$ cat src/rtl/rice_bus_slicer_if.sv
// Rice bus signal bundle: request channel (master -> slave) and response
// channel (slave -> master). The master modport drives requests and accepts
// responses; the slave modport is its mirror image.
interface rice_bus_slicer_if #(
  parameter int ADDRESS_WIDTH = 32,
  parameter int DATA_WIDTH    = 32
);
  logic                      request_valid;
  logic                      request_ready;
  logic [ADDRESS_WIDTH-1:0]  address;
  logic [DATA_WIDTH/8-1:0]   strobe;
  logic [DATA_WIDTH-1:0]     write_data;
  logic                      response_valid;
  logic                      response_ready;
  logic [DATA_WIDTH-1:0]     read_data;
  logic                      error;

  modport master (
    output request_valid, address, strobe, write_data, response_ready,
    input  request_ready, response_valid, read_data, error
  );

  modport slave (
    input  request_valid, address, strobe, write_data, response_ready,
    output request_ready, response_valid, read_data, error
  );
endinterface

$ cat src/rtl/rice_bus_slicer.sv
// Rice bus register slice. Each channel is either a 2-entry skid buffer
// (fully registered outputs, one beat per cycle under back-pressure) or a
// plain wire-through, selected per channel by parameter.

// Two-entry skid buffer carrying one opaque payload word.
//   state    | meaning
//   ST_EMPTY | nothing held, downstream valid low
//   ST_HALF  | main register holds the beat presented downstream
//   ST_FULL  | main + skid both hold beats, upstream ready low
module rice_bus_slicer_skid #(
  parameter int WIDTH = 8
) (
  input  logic             i_clk,
  input  logic             i_rst,
  input  logic             up_valid_i,
  input  logic [WIDTH-1:0] up_data_i,
  output logic             up_ready_o,
  output logic             dn_valid_o,
  output logic [WIDTH-1:0] dn_data_o,
  input  logic             dn_ready_i
);
  typedef enum logic [1:0] {
    ST_EMPTY = 2'd0,
    ST_HALF  = 2'd1,
    ST_FULL  = 2'd2
  } state_t;

  state_t           state_q, state_d;
  logic [WIDTH-1:0] main_q, main_d;
  logic [WIDTH-1:0] skid_q, skid_d;
  logic             up_ready_q, up_ready_d;
  logic             dn_valid_q, dn_valid_d;
  logic             in_fire, out_fire;

  // State, payload and handshake flops; ready/valid are flopped copies of
  // the next-state decode so the outputs come straight from registers.
  always_ff @(posedge i_clk or posedge i_rst) begin
    if (i_rst) begin
      state_q    <= ST_EMPTY;
      main_q     <= '0;
      skid_q     <= '0;
      up_ready_q <= 1'b1;
      dn_valid_q <= 1'b0;
    end else begin
      state_q    <= state_d;
      main_q     <= main_d;
      skid_q     <= skid_d;
      up_ready_q <= up_ready_d;
      dn_valid_q <= dn_valid_d;
    end
  end

  // Next-state and payload steering.
  always_comb begin
    state_d  = state_q;
    main_d   = main_q;
    skid_d   = skid_q;
    in_fire  = up_valid_i && up_ready_q;
    out_fire = dn_valid_q && dn_ready_i;
    case (state_q)
      ST_EMPTY: begin
        if (in_fire) begin
          state_d = ST_HALF;
          main_d  = up_data_i;
        end
      end
      ST_HALF: begin
        if (in_fire && !out_fire) begin
          state_d = ST_FULL;
          skid_d  = up_data_i;
        end else if (!in_fire && out_fire) begin
          state_d = ST_EMPTY;
        end else if (in_fire && out_fire) begin
          main_d  = up_data_i;
        end
      end
      ST_FULL: begin
        // Upstream ready is low here, so only a drain can happen.
        if (out_fire) begin
          state_d = ST_HALF;
          main_d  = skid_q;
        end
      end
      default: state_d = ST_EMPTY;
    endcase
    up_ready_d = (state_d != ST_FULL);
    dn_valid_d = (state_d != ST_EMPTY);
  end

  assign up_ready_o = up_ready_q;
  assign dn_valid_o = dn_valid_q;
  assign dn_data_o  = main_q;
endmodule

module rice_bus_slicer #(
  parameter int ADDRESS_WIDTH  = 32,
  parameter int DATA_WIDTH     = 32,
  parameter bit REQUEST_SLICE  = 1'b1,
  parameter bit RESPONSE_SLICE = 1'b1
) (
  input  logic                i_clk,
  input  logic                i_rst,
  rice_bus_slicer_if.slave    slave_if,
  rice_bus_slicer_if.master   master_if
);
  localparam int STRB_WIDTH = DATA_WIDTH / 8;
  localparam int REQ_WIDTH  = ADDRESS_WIDTH + STRB_WIDTH + DATA_WIDTH;
  localparam int RSP_WIDTH  = DATA_WIDTH + 1;

  generate
    if (REQUEST_SLICE) begin : g_req_slice
      logic [REQ_WIDTH-1:0] req_in;
      logic [REQ_WIDTH-1:0] req_out;
      logic                 req_ready;
      logic                 req_valid;

      assign req_in = {slave_if.address, slave_if.strobe, slave_if.write_data};

      rice_bus_slicer_skid #(.WIDTH(REQ_WIDTH)) u_req_skid (
        .i_clk      (i_clk),
        .i_rst      (i_rst),
        .up_valid_i (slave_if.request_valid),
        .up_data_i  (req_in),
        .up_ready_o (req_ready),
        .dn_valid_o (req_valid),
        .dn_data_o  (req_out),
        .dn_ready_i (master_if.request_ready)
      );

      assign slave_if.request_ready = req_ready;
      assign master_if.request_valid = req_valid;
      assign {master_if.address, master_if.strobe, master_if.write_data} = req_out;
    end else begin : g_req_wire
      assign master_if.request_valid = slave_if.request_valid;
      assign master_if.address       = slave_if.address;
      assign master_if.strobe        = slave_if.strobe;
      assign master_if.write_data    = slave_if.write_data;
      assign slave_if.request_ready  = master_if.request_ready;
    end

    if (RESPONSE_SLICE) begin : g_rsp_slice
      logic [RSP_WIDTH-1:0] rsp_in;
      logic [RSP_WIDTH-1:0] rsp_out;
      logic                 rsp_ready;
      logic                 rsp_valid;

      assign rsp_in = {master_if.read_data, master_if.error};

      rice_bus_slicer_skid #(.WIDTH(RSP_WIDTH)) u_rsp_skid (
        .i_clk      (i_clk),
        .i_rst      (i_rst),
        .up_valid_i (master_if.response_valid),
        .up_data_i  (rsp_in),
        .up_ready_o (rsp_ready),
        .dn_valid_o (rsp_valid),
        .dn_data_o  (rsp_out),
        .dn_ready_i (slave_if.response_ready)
      );

      assign master_if.response_ready = rsp_ready;
      assign slave_if.response_valid  = rsp_valid;
      assign {slave_if.read_data, slave_if.error} = rsp_out;
    end else begin : g_rsp_wire
      assign slave_if.response_valid  = master_if.response_valid;
      assign slave_if.read_data       = master_if.read_data;
      assign slave_if.error           = master_if.error;
      assign master_if.response_ready = slave_if.response_ready;
    end
  endgenerate
endmodule

$ cat src/flat_wrapper.sv
// flat-port wrapper written by rule: the top's interface ports become plain ports
module rice_bus_slicer_flat 
#(
  parameter int ADDRESS_WIDTH  = 32,
  parameter int DATA_WIDTH     = 32,
  parameter bit REQUEST_SLICE  = 1'b1,
  parameter bit RESPONSE_SLICE = 1'b1
)
  (i_clk, i_rst, slave_if_request_valid, slave_if_address, slave_if_strobe, slave_if_write_data, slave_if_response_ready, slave_if_request_ready, slave_if_response_valid, slave_if_read_data, slave_if_error, master_if_request_valid, master_if_address, master_if_strobe, master_if_write_data, master_if_response_ready, master_if_request_ready, master_if_response_valid, master_if_read_data, master_if_error);
  rice_bus_slicer_if #(.ADDRESS_WIDTH(ADDRESS_WIDTH), .DATA_WIDTH(DATA_WIDTH)) slave_if_i ();
  rice_bus_slicer_if #(.ADDRESS_WIDTH(ADDRESS_WIDTH), .DATA_WIDTH(DATA_WIDTH)) master_if_i ();
  input  logic i_clk;
  input  logic i_rst;
  input wire logic [$bits(slave_if_i.request_valid)-1:0] slave_if_request_valid;
  input wire logic [$bits(slave_if_i.address)-1:0] slave_if_address;
  input wire logic [$bits(slave_if_i.strobe)-1:0] slave_if_strobe;
  input wire logic [$bits(slave_if_i.write_data)-1:0] slave_if_write_data;
  input wire logic [$bits(slave_if_i.response_ready)-1:0] slave_if_response_ready;
  output wire logic [$bits(slave_if_i.request_ready)-1:0] slave_if_request_ready;
  output wire logic [$bits(slave_if_i.response_valid)-1:0] slave_if_response_valid;
  output wire logic [$bits(slave_if_i.read_data)-1:0] slave_if_read_data;
  output wire logic [$bits(slave_if_i.error)-1:0] slave_if_error;
  output wire logic [$bits(master_if_i.request_valid)-1:0] master_if_request_valid;
  output wire logic [$bits(master_if_i.address)-1:0] master_if_address;
  output wire logic [$bits(master_if_i.strobe)-1:0] master_if_strobe;
  output wire logic [$bits(master_if_i.write_data)-1:0] master_if_write_data;
  output wire logic [$bits(master_if_i.response_ready)-1:0] master_if_response_ready;
  input wire logic [$bits(master_if_i.request_ready)-1:0] master_if_request_ready;
  input wire logic [$bits(master_if_i.response_valid)-1:0] master_if_response_valid;
  input wire logic [$bits(master_if_i.read_data)-1:0] master_if_read_data;
  input wire logic [$bits(master_if_i.error)-1:0] master_if_error;
  assign slave_if_i.request_valid = slave_if_request_valid;
  assign slave_if_i.address = slave_if_address;
  assign slave_if_i.strobe = slave_if_strobe;
  assign slave_if_i.write_data = slave_if_write_data;
  assign slave_if_i.response_ready = slave_if_response_ready;
  assign slave_if_request_ready = slave_if_i.request_ready;
  assign slave_if_response_valid = slave_if_i.response_valid;
  assign slave_if_read_data = slave_if_i.read_data;
  assign slave_if_error = slave_if_i.error;
  assign master_if_request_valid = master_if_i.request_valid;
  assign master_if_address = master_if_i.address;
  assign master_if_strobe = master_if_i.strobe;
  assign master_if_write_data = master_if_i.write_data;
  assign master_if_response_ready = master_if_i.response_ready;
  assign master_if_i.request_ready = master_if_request_ready;
  assign master_if_i.response_valid = master_if_response_valid;
  assign master_if_i.read_data = master_if_read_data;
  assign master_if_i.error = master_if_error;
  rice_bus_slicer #(.ADDRESS_WIDTH(ADDRESS_WIDTH), .DATA_WIDTH(DATA_WIDTH), .REQUEST_SLICE(REQUEST_SLICE), .RESPONSE_SLICE(RESPONSE_SLICE)) u_core (.i_clk(i_clk), .i_rst(i_rst), .slave_if(slave_if_i), .master_if(master_if_i));
endmodule
$ cat config.mk
export PLATFORM = asap7
export DESIGN_NAME = rice_bus_slicer_flat
export DESIGN_NICKNAME = d
export VERILOG_FILES = /design/src/rtl/rice_bus_slicer_if.sv /design/src/rtl/rice_bus_slicer.sv /design/src/flat_wrapper.sv
export SDC_FILE = /design/constraint.sdc
export NUM_CORES = 1
export LEC_CHECK = 0
export ABC_AREA = 1
export BUFFER_PORTS_ARGS = -buffer_cell BUFx3_ASAP7_75t_R
export CORE_UTILIZATION = 35
export CORNER = WC
export CTS_BUF_LIST = BUFx16f_ASAP7_75t_R
export DETAILED_ROUTE_END_ITERATION = 10
export SLEW_MARGIN = 20
export SYNTH_ARGS = -nofsm -noshare
export SYNTH_HDL_FRONTEND = slang
export SYNTH_SLANG_ARGS = --single-unit
$ cat constraint.sdc
# times in ps, capacitances in fF
create_clock -name i_clk -period 1270 [get_ports i_clk]
set_clock_uncertainty 10 [all_clocks]
set_input_delay 63.5 -clock i_clk [delete_from_list [all_inputs] [get_ports i_clk]]
set_output_delay 63.5 -clock i_clk [all_outputs]
set_load 3 [all_outputs]
Yosys cells after proc, flatten, opt, wreduce, memory -nomap -nowiden
Cells that the tools add are included.
- register bits: 210
- input port bits: 107
- output and inout port bits: 105
- logic and storage cells: 72
- equal/unequal tests: 16
- mux-type cells: 22
- reductions and logical operators: 24
- operator list (kind ; number):
    68-bit 2-to-1 mux ; 5
    68-bit one-hot mux with 3 select lines ; 1
    33-bit 2-to-1 mux ; 5
    33-bit one-hot mux with 3 select lines ; 1
    2-bit != test, second input constant ; 12
    2-bit 2-to-1 mux ; 8
    2-bit one-hot mux with 3 select lines ; 2
    6-bit AND reduction ; 2
    1-bit logical AND ; 10
    3-bit nonzero test ; 2
    2-bit by 1-bit equality test with 1-bit output, second input constant ; 2
    2-bit equality test, second input constant ; 2
    1-bit logical NOT ; 4
    2-bit logical NOT ; 2
    2-bit AND reduction ; 2
    2-bit nonzero test ; 2

Depth between registers and ports, before layout
Gate-level depths: netlist of run 1.
- word-level depth: 7
- gate-level depth with buffers: 8
- mapped depth without buffers: 6

By module
A second synthesis of run 1 with hierarchy kept.
- cells, all modules: 1153
- area total of the unflattened synthesis: 169.084 um2
- by module, submodules not included (module ; times used ; cells each ; area each (um2) ; seq. area each (um2)):
    rice_bus_slicer_skid at u_core.g_req_slice.u_req_skid ; 1 ; 767 ; 112.018 ; 53.071
    rice_bus_slicer_skid at u_core.g_rsp_slice.u_rsp_skid ; 1 ; 386 ; 57.066 ; 26.536

Worst setup path after synthesis of run 1
Ideal clock, no wire load.
- path type: reg2reg
- start: register u_core.g_rsp_slice.u_rsp_skid.state_q[1]
- end: register u_core.g_rsp_slice.u_rsp_skid.main_q[19] (netlist: u_core.g_rsp_slice.u_rsp_skid.dn_data_o[19])
- library setup time: 36.4 ps
- arrival time: 401.1 ps
- data required time: 1223.6 ps
- setup slack: 822.5 ps
- stages on the path, launching flop included: 9
- buffers on the path: 2
- clock period less this slack: 447.5 ps
- cells stage by stage: DFFASRHQNx1 -> BUFx3 -> INVx2 -> NAND2x2 -> NOR2x1 -> OAI21x1 -> BUFx3 -> NAND2x1 -> NAND2x1
- longest elaborated chain between the ends: 3
- elaborated cells on any way between the ends: 11
- those cells by class: eq/ne: 7; mux: 1; reduce/logical: 3
- ends and longest elaborated chain (what ; line ; RTL):
    start: declaration ; rice_bus_slicer.sv:28 ; state_t state_q, state_d;
    start signal: assignment ; rice_bus_slicer.sv:45 ; state_q <= state_d;
    2-bit by 1-bit equality test with 1-bit output (tied with other cells) ; rice_bus_slicer.sv:60 ; case (state_q)
    2-bit != test (no line) or 3-bit nonzero test (tied branches) ; -- ;
    6-bit AND reduction (no line) ; -- ;
    end signal: assignment ; rice_bus_slicer.sv:46 ; main_q <= main_d;
    end: declaration ; rice_bus_slicer.sv:29 ; logic [WIDTH-1:0] main_q, main_d;
Parallel ways exist; a longest one is shown, timed or not.
A chain may end at the register's enable or synchronous reset.

Worst setup path in the final report of run 1
- start: register u_core.g_req_slice.u_req_skid.state_q[1]
- end: register u_core.g_req_slice.u_req_skid.skid_q[1]
- longest elaborated chain between the ends: 2
- ends and longest elaborated chain (what ; line ; RTL):
    start: declaration ; rice_bus_slicer.sv:28 ;
    start signal: assignment ; rice_bus_slicer.sv:45 ;
    2-bit by 1-bit equality test with 1-bit output ; rice_bus_slicer.sv:60 ;
    2-bit AND reduction (no line) ; -- ;
    end signal: assignment ; rice_bus_slicer.sv:47 ; skid_q <= skid_d;
    end: declaration ; rice_bus_slicer.sv:30 ; logic [WIDTH-1:0] skid_q, skid_d;
No other way between the ends.

==> results.json, run 1 <==
{
  "cts_setup_buffers": 0,
  "fill_cells": 2404,
  "cts-root-buf": "BUFx16f",
  "vias": 11730,
  "synth_cells": 1151,
  "pin_count": 212,
  "synth.distinct_cells": 14,
  "setup_viol": 0,
  "ys_seq_area_frac": 0.4735,
  "synth_compound_area_frac": 0.2857,
  "die_w_microns": 23.92,
  "cts_max_level": 1,
  "core-area_sq_um": 472.4,
  "port_buffers": 211,
  "synth_comb_area_leader": "compound AO/OA/AOI/OAI gates",
  "postRouteWirelength_mm": 3.731,
  "synth_seq_cells": 210,
  "slew_violations": 0,
  "crit_fanout": 70,
  "end_kind": "flop",
  "cap_violations": 0,
  "synth_top_area_frac": 0.4735,
  "cts_sinks": 210,
  "grt_pass1_vias": 11060,
  "final_net_count": 1744,
  "cts_tree": "built",
  "dieArea_sq_um": 571.9,
  "ir_drop_v": 0.002088,
  "crit_arrival_ps": 751,
  "numCtsBuffers": 15,
  "final_cells": 1805,
  "yosys_warnings": 1,
  "rsz0062_at_grt": "false",
  "syn_area_per_cell_sq_um": 0.1461,
  "synth_area_sq_um": 168.1,
  "dr.first_iter.drc_count": 212,
  "synthAdderAreaFrac": 0,
  "synthToLayoutAreaGrowth_pct": 26.39,
  "placed_cells": 1667,
  "drive_above_1_share": 0.2292,
  "total_power_uw": 888.3,
  "dr.pass1.iters": 4,
  "synth-xor-area-share": 0,
  "grt_busiest_layer": "M2",
  "final.setup.tns_ps": 0,
  "globalRouteOverflowTotal": 0,
  "clk_latency_ps": 95,
  "use_m4": 0.01908,
  "worst-setup-path-type": "reg -> reg",
  "row_count": 80,
  "use_m2": 0.1898,
  "maxSlewHeadroom": 0.2025,
  "grt_usage": 0.08053,
  "holdWs_ps": 11.81,
  "min_path_type": "in -> async",
  "die_h_microns": 23.92,
  "antennaDiodeCount": 0,
  "critPathRequiredTime_ps": 1315,
  "p_per_area_nw_per_um2": 4181,
  "start_kind": "flop",
  "gp_congestion": 0.5380,
  "synth.largest_area_cell": "DFFASRHQNx1",
  "min_period_over_period": 0.5555,
  "grt_max_degree": 89,
  "cts_max_path_buffers": 3,
  "grt_pass1_wl_mm": 5.978,
  "tightest_slew_ps": 255.2,
  "fmax_mhz": 1417,
  "viasPerCell": 6.496,
  "final_util": 0.4498,
  "synth.area.top_cells": "DFFASRHQNx1, OAI21x1, NAND2x1",
  "p_leak_nw": 1955,
  "outcome": "finished clean",
  "min_period_ps": 705.5,
  "place.detailed.hpwl_mm": 2.463,
  "wl_per_cell_microns": 2.067,
  "hold_violations": 0,
  "clk_pin_slew_ps": 22,
  "drt.antenna.violating_nets": 0,
  "synth-simple-area-share": 0.1731,
  "start_util": 0.3559,
  "drc": 0,
  "use_m3": 0.1667
}
[metal layers]
| metal | wire (microns) | up-vias |
|---|---|---|
| M7 | 0 | - |
| M6 | 0 | 0 |
| M5 | 145 | 0 |
| M4 | 266 | 142 |
| M3 | 1866 | 516 |
| M2 | 1453 | 6630 |
| M1 | - | 4437 |
[what timing repair did]
action / in CTS / in global routing
endpoints found under the hold margin: 143 / 0
gates resized for setup: 0 / 0
hold buffers: 101 / 0
[cell usage in the layout, fill, tap and decap left out, drive strengths merged]
| cell type | synthesis | final |
|---|---|---|
| NOR3 | 2 | 2 |
| NAND2 | 311 | 311 |
| DFFASRHQN | 210 | 210 |
| BUF | 83 | 358 |
| AOI21 | 4 | 4 |
| NOR2 | 10 | 10 |
| NAND3 | 4 | 4 |
| OA21 | 2 | 2 |
| INV | 118 | 128 |
| TIEHI | 1 | 210 |
| OAI21 | 406 | 406 |
[final cells by class]
cell class                 instances  area (sq um)  area share
tie                              210         9.185     0.04323
tap                              160         4.666     0.02196
sequential                       210         79.61      0.3747
inverter                         118         5.322     0.02505
clock inverter                    10        0.6998    0.003294
clock buffer                      15         4.811     0.02264
multi-input combinational        739         77.13      0.3630
timing repair buffer             343         31.06      0.1462
[path summary, 6_finish.rpt]
| check | startpoint | to | slack (ps) | cells past startpoint |
|---|---|---|---|---|
| worst min register to register | u_core.g_req_slice.u_req_skid.skid_q[49] | u_core.g_req_slice.u_req_skid.skid_q[49] | 76 | 1 |
| min in group i_clk | slave_if_address[22] | u_core.g_req_slice.u_req_skid.skid_q[58] | 14 | 4 |
| max in group asynchronous | i_rst | u_core.g_rsp_slice.u_rsp_skid.up_ready_o | 974 | 3 |
| worst max-delay path | u_core.g_req_slice.u_req_skid.state_q[1] | u_core.g_req_slice.u_req_skid.skid_q[1] | 564 | 9 |
| worst min-delay path | i_rst | u_core.g_req_slice.u_req_skid.dn_data_o[65] | 12 | 2 |
| worst max register to register | u_core.g_req_slice.u_req_skid.state_q[1] | u_core.g_req_slice.u_req_skid.skid_q[1] | 564 | 9 |
[Yosys cell counts]
cell type	number
AOI21x1	4
BUFx2	78
BUFx3	5
DFFASRHQNx1	210
INVx1	115
INVx2	3
NAND2x1	310
NAND2x2	1
NAND3x1	4
NOR2x1	10
NOR3x1	2
OA21x2	2
OAI21x1	406
TIEHIx1	1
[registers in the layout (all words and copies together) (netlist names)]
register	flops
u_core.g_rsp_slice.u_rsp_skid.state_q	2
u_core.g_rsp_slice.u_rsp_skid.skid_q	33
u_core.g_req_slice.u_req_skid.up_ready_o	1
u_core.g_rsp_slice.u_rsp_skid.up_ready_o	1
u_core.g_rsp_slice.u_rsp_skid.dn_data_o	33
u_core.g_rsp_slice.u_rsp_skid.dn_valid_o	1
u_core.g_req_slice.u_req_skid.dn_data_o	68
u_core.g_req_slice.u_req_skid.skid_q	68
u_core.g_req_slice.u_req_skid.dn_valid_o	1
u_core.g_req_slice.u_req_skid.state_q	2
[kinds of logic after synthesis]
family	after synthesis
AOI/OAI and AO/OA	412
and+or+nand+nor	327
DFF	210
buffers and inverters	201
other	1
[through the flow]
| step | area [sq um] | setup WS [ps] |
|---|---|---|
| global placement | 196.2 | 533.8 |
| detailed placement | 196.2 | 525.4 |
| CTS | 209.1 | 518.0 |
| finish | 212.5 | 564.5 |
| floorplan | 177.3 | 556.6 |
| global route | 212.5 | 531.5 |
[report_power, final]
group / switching, mW / internal [mW]
Combinational: 0.281 / 0.170
Clock: 0.0578 / 0.0659
Sequential: 0.0464 / 0.266
Total: 0.385 / 0.501
[worst max-delay path: stages (launching register included)]
cell	delay (ps)
DFFASRHQNx1	98
BUFx6f	120
NAND3x1	46
NOR2x1	30
BUFx2	107
BUFx5	94
BUFx16f	50
BUFx16f	47
NAND2x1	23
OAI21x1	15
(Power assumes the default switching activity.)
==> run 2, diff against run 1 <==
- clock period: 1270 -> 580 ps (I/O delays scaled with it)
==> results.json, run 2 (synthesis gave the netlist of run 1 again) <==
{
  "final.setup.tns_ps": 0,
  "cts_max_path_buffers": 3,
  "vias": 12440,
  "fill_cells": 2396,
  "rsz0062_at_grt": "false",
  "clk_pin_slew_ps": 25,
  "holdPathStages": 5,
  "grt_pass1_vias": 12060,
  "crit_arrival_ps": 528,
  "dieArea_sq_um": 571.9,
  "start_util": 0.3559,
  "regToRegStartpoint": "u_core.g_req_slice.u_req_skid.state_q[0]",
  "cts-root-buf": "BUFx16f",
  "synthToLayoutAreaGrowth_pct": 31.16,
  "min_path_type": "in -> reg",
  "total_power_mw": 1.952,
  "die_h_microns": 23.92,
  "dr.first_iter.drc_count": 243,
  "final_cells": 1918,
  "switching_share": 0.4352,
  "die_w_microns": 23.92,
  "fmax_mhz": 2070,
  "drive_above_1_share": 0.2776,
  "final_net_count": 1857,
  "final_cell_mix": "OAI21x1, NAND2x1, BUFx3",
  "numCtsBuffers": 15,
  "seq_power_share": 0.351,
  "min-delay-start": "slave_if_address[3]",
  "crit_fanout": 42,
  "grt_max_degree": 73,
  "core-area_sq_um": 472.4,
  "start_kind": "flop",
  "postRouteWirelength_mm": 3.808,
  "r2r_slack_ps": 97,
  "clkPwrFrac": 0.139,
  "drt.antenna.violating_nets": 0,
  "slew_violations": 0,
  "port_buffers": 211,
  "placed_cells": 1678,
  "place.detailed.hpwl_mm": 2.498,
  "end_kind": "flop",
  "row_count": 80,
  "grt_usage": 0.08235,
  "min_period_over_period": 0.8330,
  "cts_sinks": 210,
  "worst-setup-path-type": "reg -> reg",
  "grt_pass1_wl_mm": 6.167,
  "dr.pass1.iters": 4,
  "p_switching_uw": 849.7,
  "combPwrFrac": 0.510,
  "post_cts_resized": 0,
  "min_to": "u_core.g_req_slice.u_req_skid.skid_q[39]",
  "p_per_area_nw_per_um2": 8854,
  "final_common_cell": "OAI21x1",
  "reg2reg_to": "u_core.g_req_slice.u_req_skid.skid_q[42]",
  "multi_input_area_sq_um": 77.13,
  "outcome": "finished clean",
  "viasPerCell": 6.486,
  "r2r_cells": 6,
  "setup_viol": 0,
  "clk_latency_ps": 96,
  "cap_violations": 0,
  "critPathRequiredTime_ps": 624,
  "ir_drop_v": 0.004484,
  "p_leak_nw": 2039,
  "tightest_slew_ps": 250.3,
  "globalRouteOverflowTotal": 0,
  "pin_count": 212,
  "intPower_mw": 1.101,
  "cts_max_level": 1,
  "cts_tree": "built",
  "regArea_sq_um": 79.61,
  "hold_violations": 0,
  "gp_congestion": 0.5302,
  "maxSlewHeadroom": 0.2178,
  "antennaDiodeCount": 0,
  "drc": 0,
  "wl_per_cell_microns": 1.985,
  "min_period_ps": 483.2
}
-- run 2: worst max path at each step --
| stage | startpoint | endpoint | slack (ps) | cells after the start |
|---|---|---|---|---|
| 6_report | u_core.g_req_slice.u_req_skid.state_q[0] | u_core.g_req_slice.u_req_skid.skid_q[42] | 97 | 6 |
| 5_1_grt | u_core.g_req_slice.u_req_skid.state_q[0] | u_core.g_req_slice.u_req_skid.skid_q[41] | 78 | 6 |
| 4_1_cts | u_core.g_req_slice.u_req_skid.state_q[1] | u_core.g_req_slice.u_req_skid.up_ready_o | 86 | 6 |
| 3_5_place_dp | u_core.g_req_slice.u_req_skid.state_q[0] | u_core.g_req_slice.u_req_skid.skid_q[34] | 108 | 6 |
| 3_3_place_gp | u_core.g_req_slice.u_req_skid.state_q[0] | u_core.g_req_slice.u_req_skid.skid_q[34] | 116 | 6 |
| 2_1_floorplan | i_rst | u_core.g_req_slice.u_req_skid.up_ready_o | 112 | 1 |
-- run 2: power by group through the flow --
| stage | sequential, mW | combinational [mW] | clock, mW |
|---|---|---|---|
| CTS | 0.686 | 0.993 | 0.277 |
| global placement | 0.690 | 0.966 | 0 |
| global route | 0.695 | 1.06 | 0.287 |
| detailed placement | 0.692 | 0.971 | 0 |
| finish | 0.685 | 0.996 | 0.272 |
| floorplan | 0.681 | 0.745 | 0 |
-- run 2: routing by layer --
metal,GRT usage,wire (microns)
M2,0.2000,1534
M3,0.1656,1839
M4,0.01956,281
M5,0.01843,153
M6,0,0
M7,0,0
-- run 2: critical path, cell delays in order (launching register included) --
cell         delay [ps]
DFFASRHQNx1         120
AOI21x1              56
INVx1                37
NOR2x1               25
BUFx3               106
NAND2x1              41
OAI21x1              19
-- run 2: cell type report --
| class | count | area share |
|---|---|---|
| tap | 160 | 0.02116 |
| multi-input combinational | 739 | 0.3498 |
| clock buffer | 15 | 0.02182 |
| sequential | 210 | 0.3610 |
| timing repair buffer | 456 | 0.1762 |
| inverter | 118 | 0.02433 |
| tie | 210 | 0.04166 |
| clock inverter | 10 | 0.003967 |
-- run 2: through the flow --
stage / utilization / worst slack (ps) / instance area (sq um) / hold slack [ps]
floorplan: - / 112.5 / 177.3 / 28.65
global placement: 0.4184 / 115.6 / 197.6 / 56.72
detailed placement: 0.4184 / 107.7 / 197.6 / 57.41
CTS: 0.4625 / 86.32 / 218.5 / 4.440
global route: 0.4668 / 78.31 / 220.5 / 6.170
finish: 0.4668 / 96.83 / 220.5 / 8.085
-- run 2: what timing repair did --
item | CTS | global route
hold buffers | 208 | 1
hold endpoints to repair | 277 | 1
setup buffers | 0 | 0
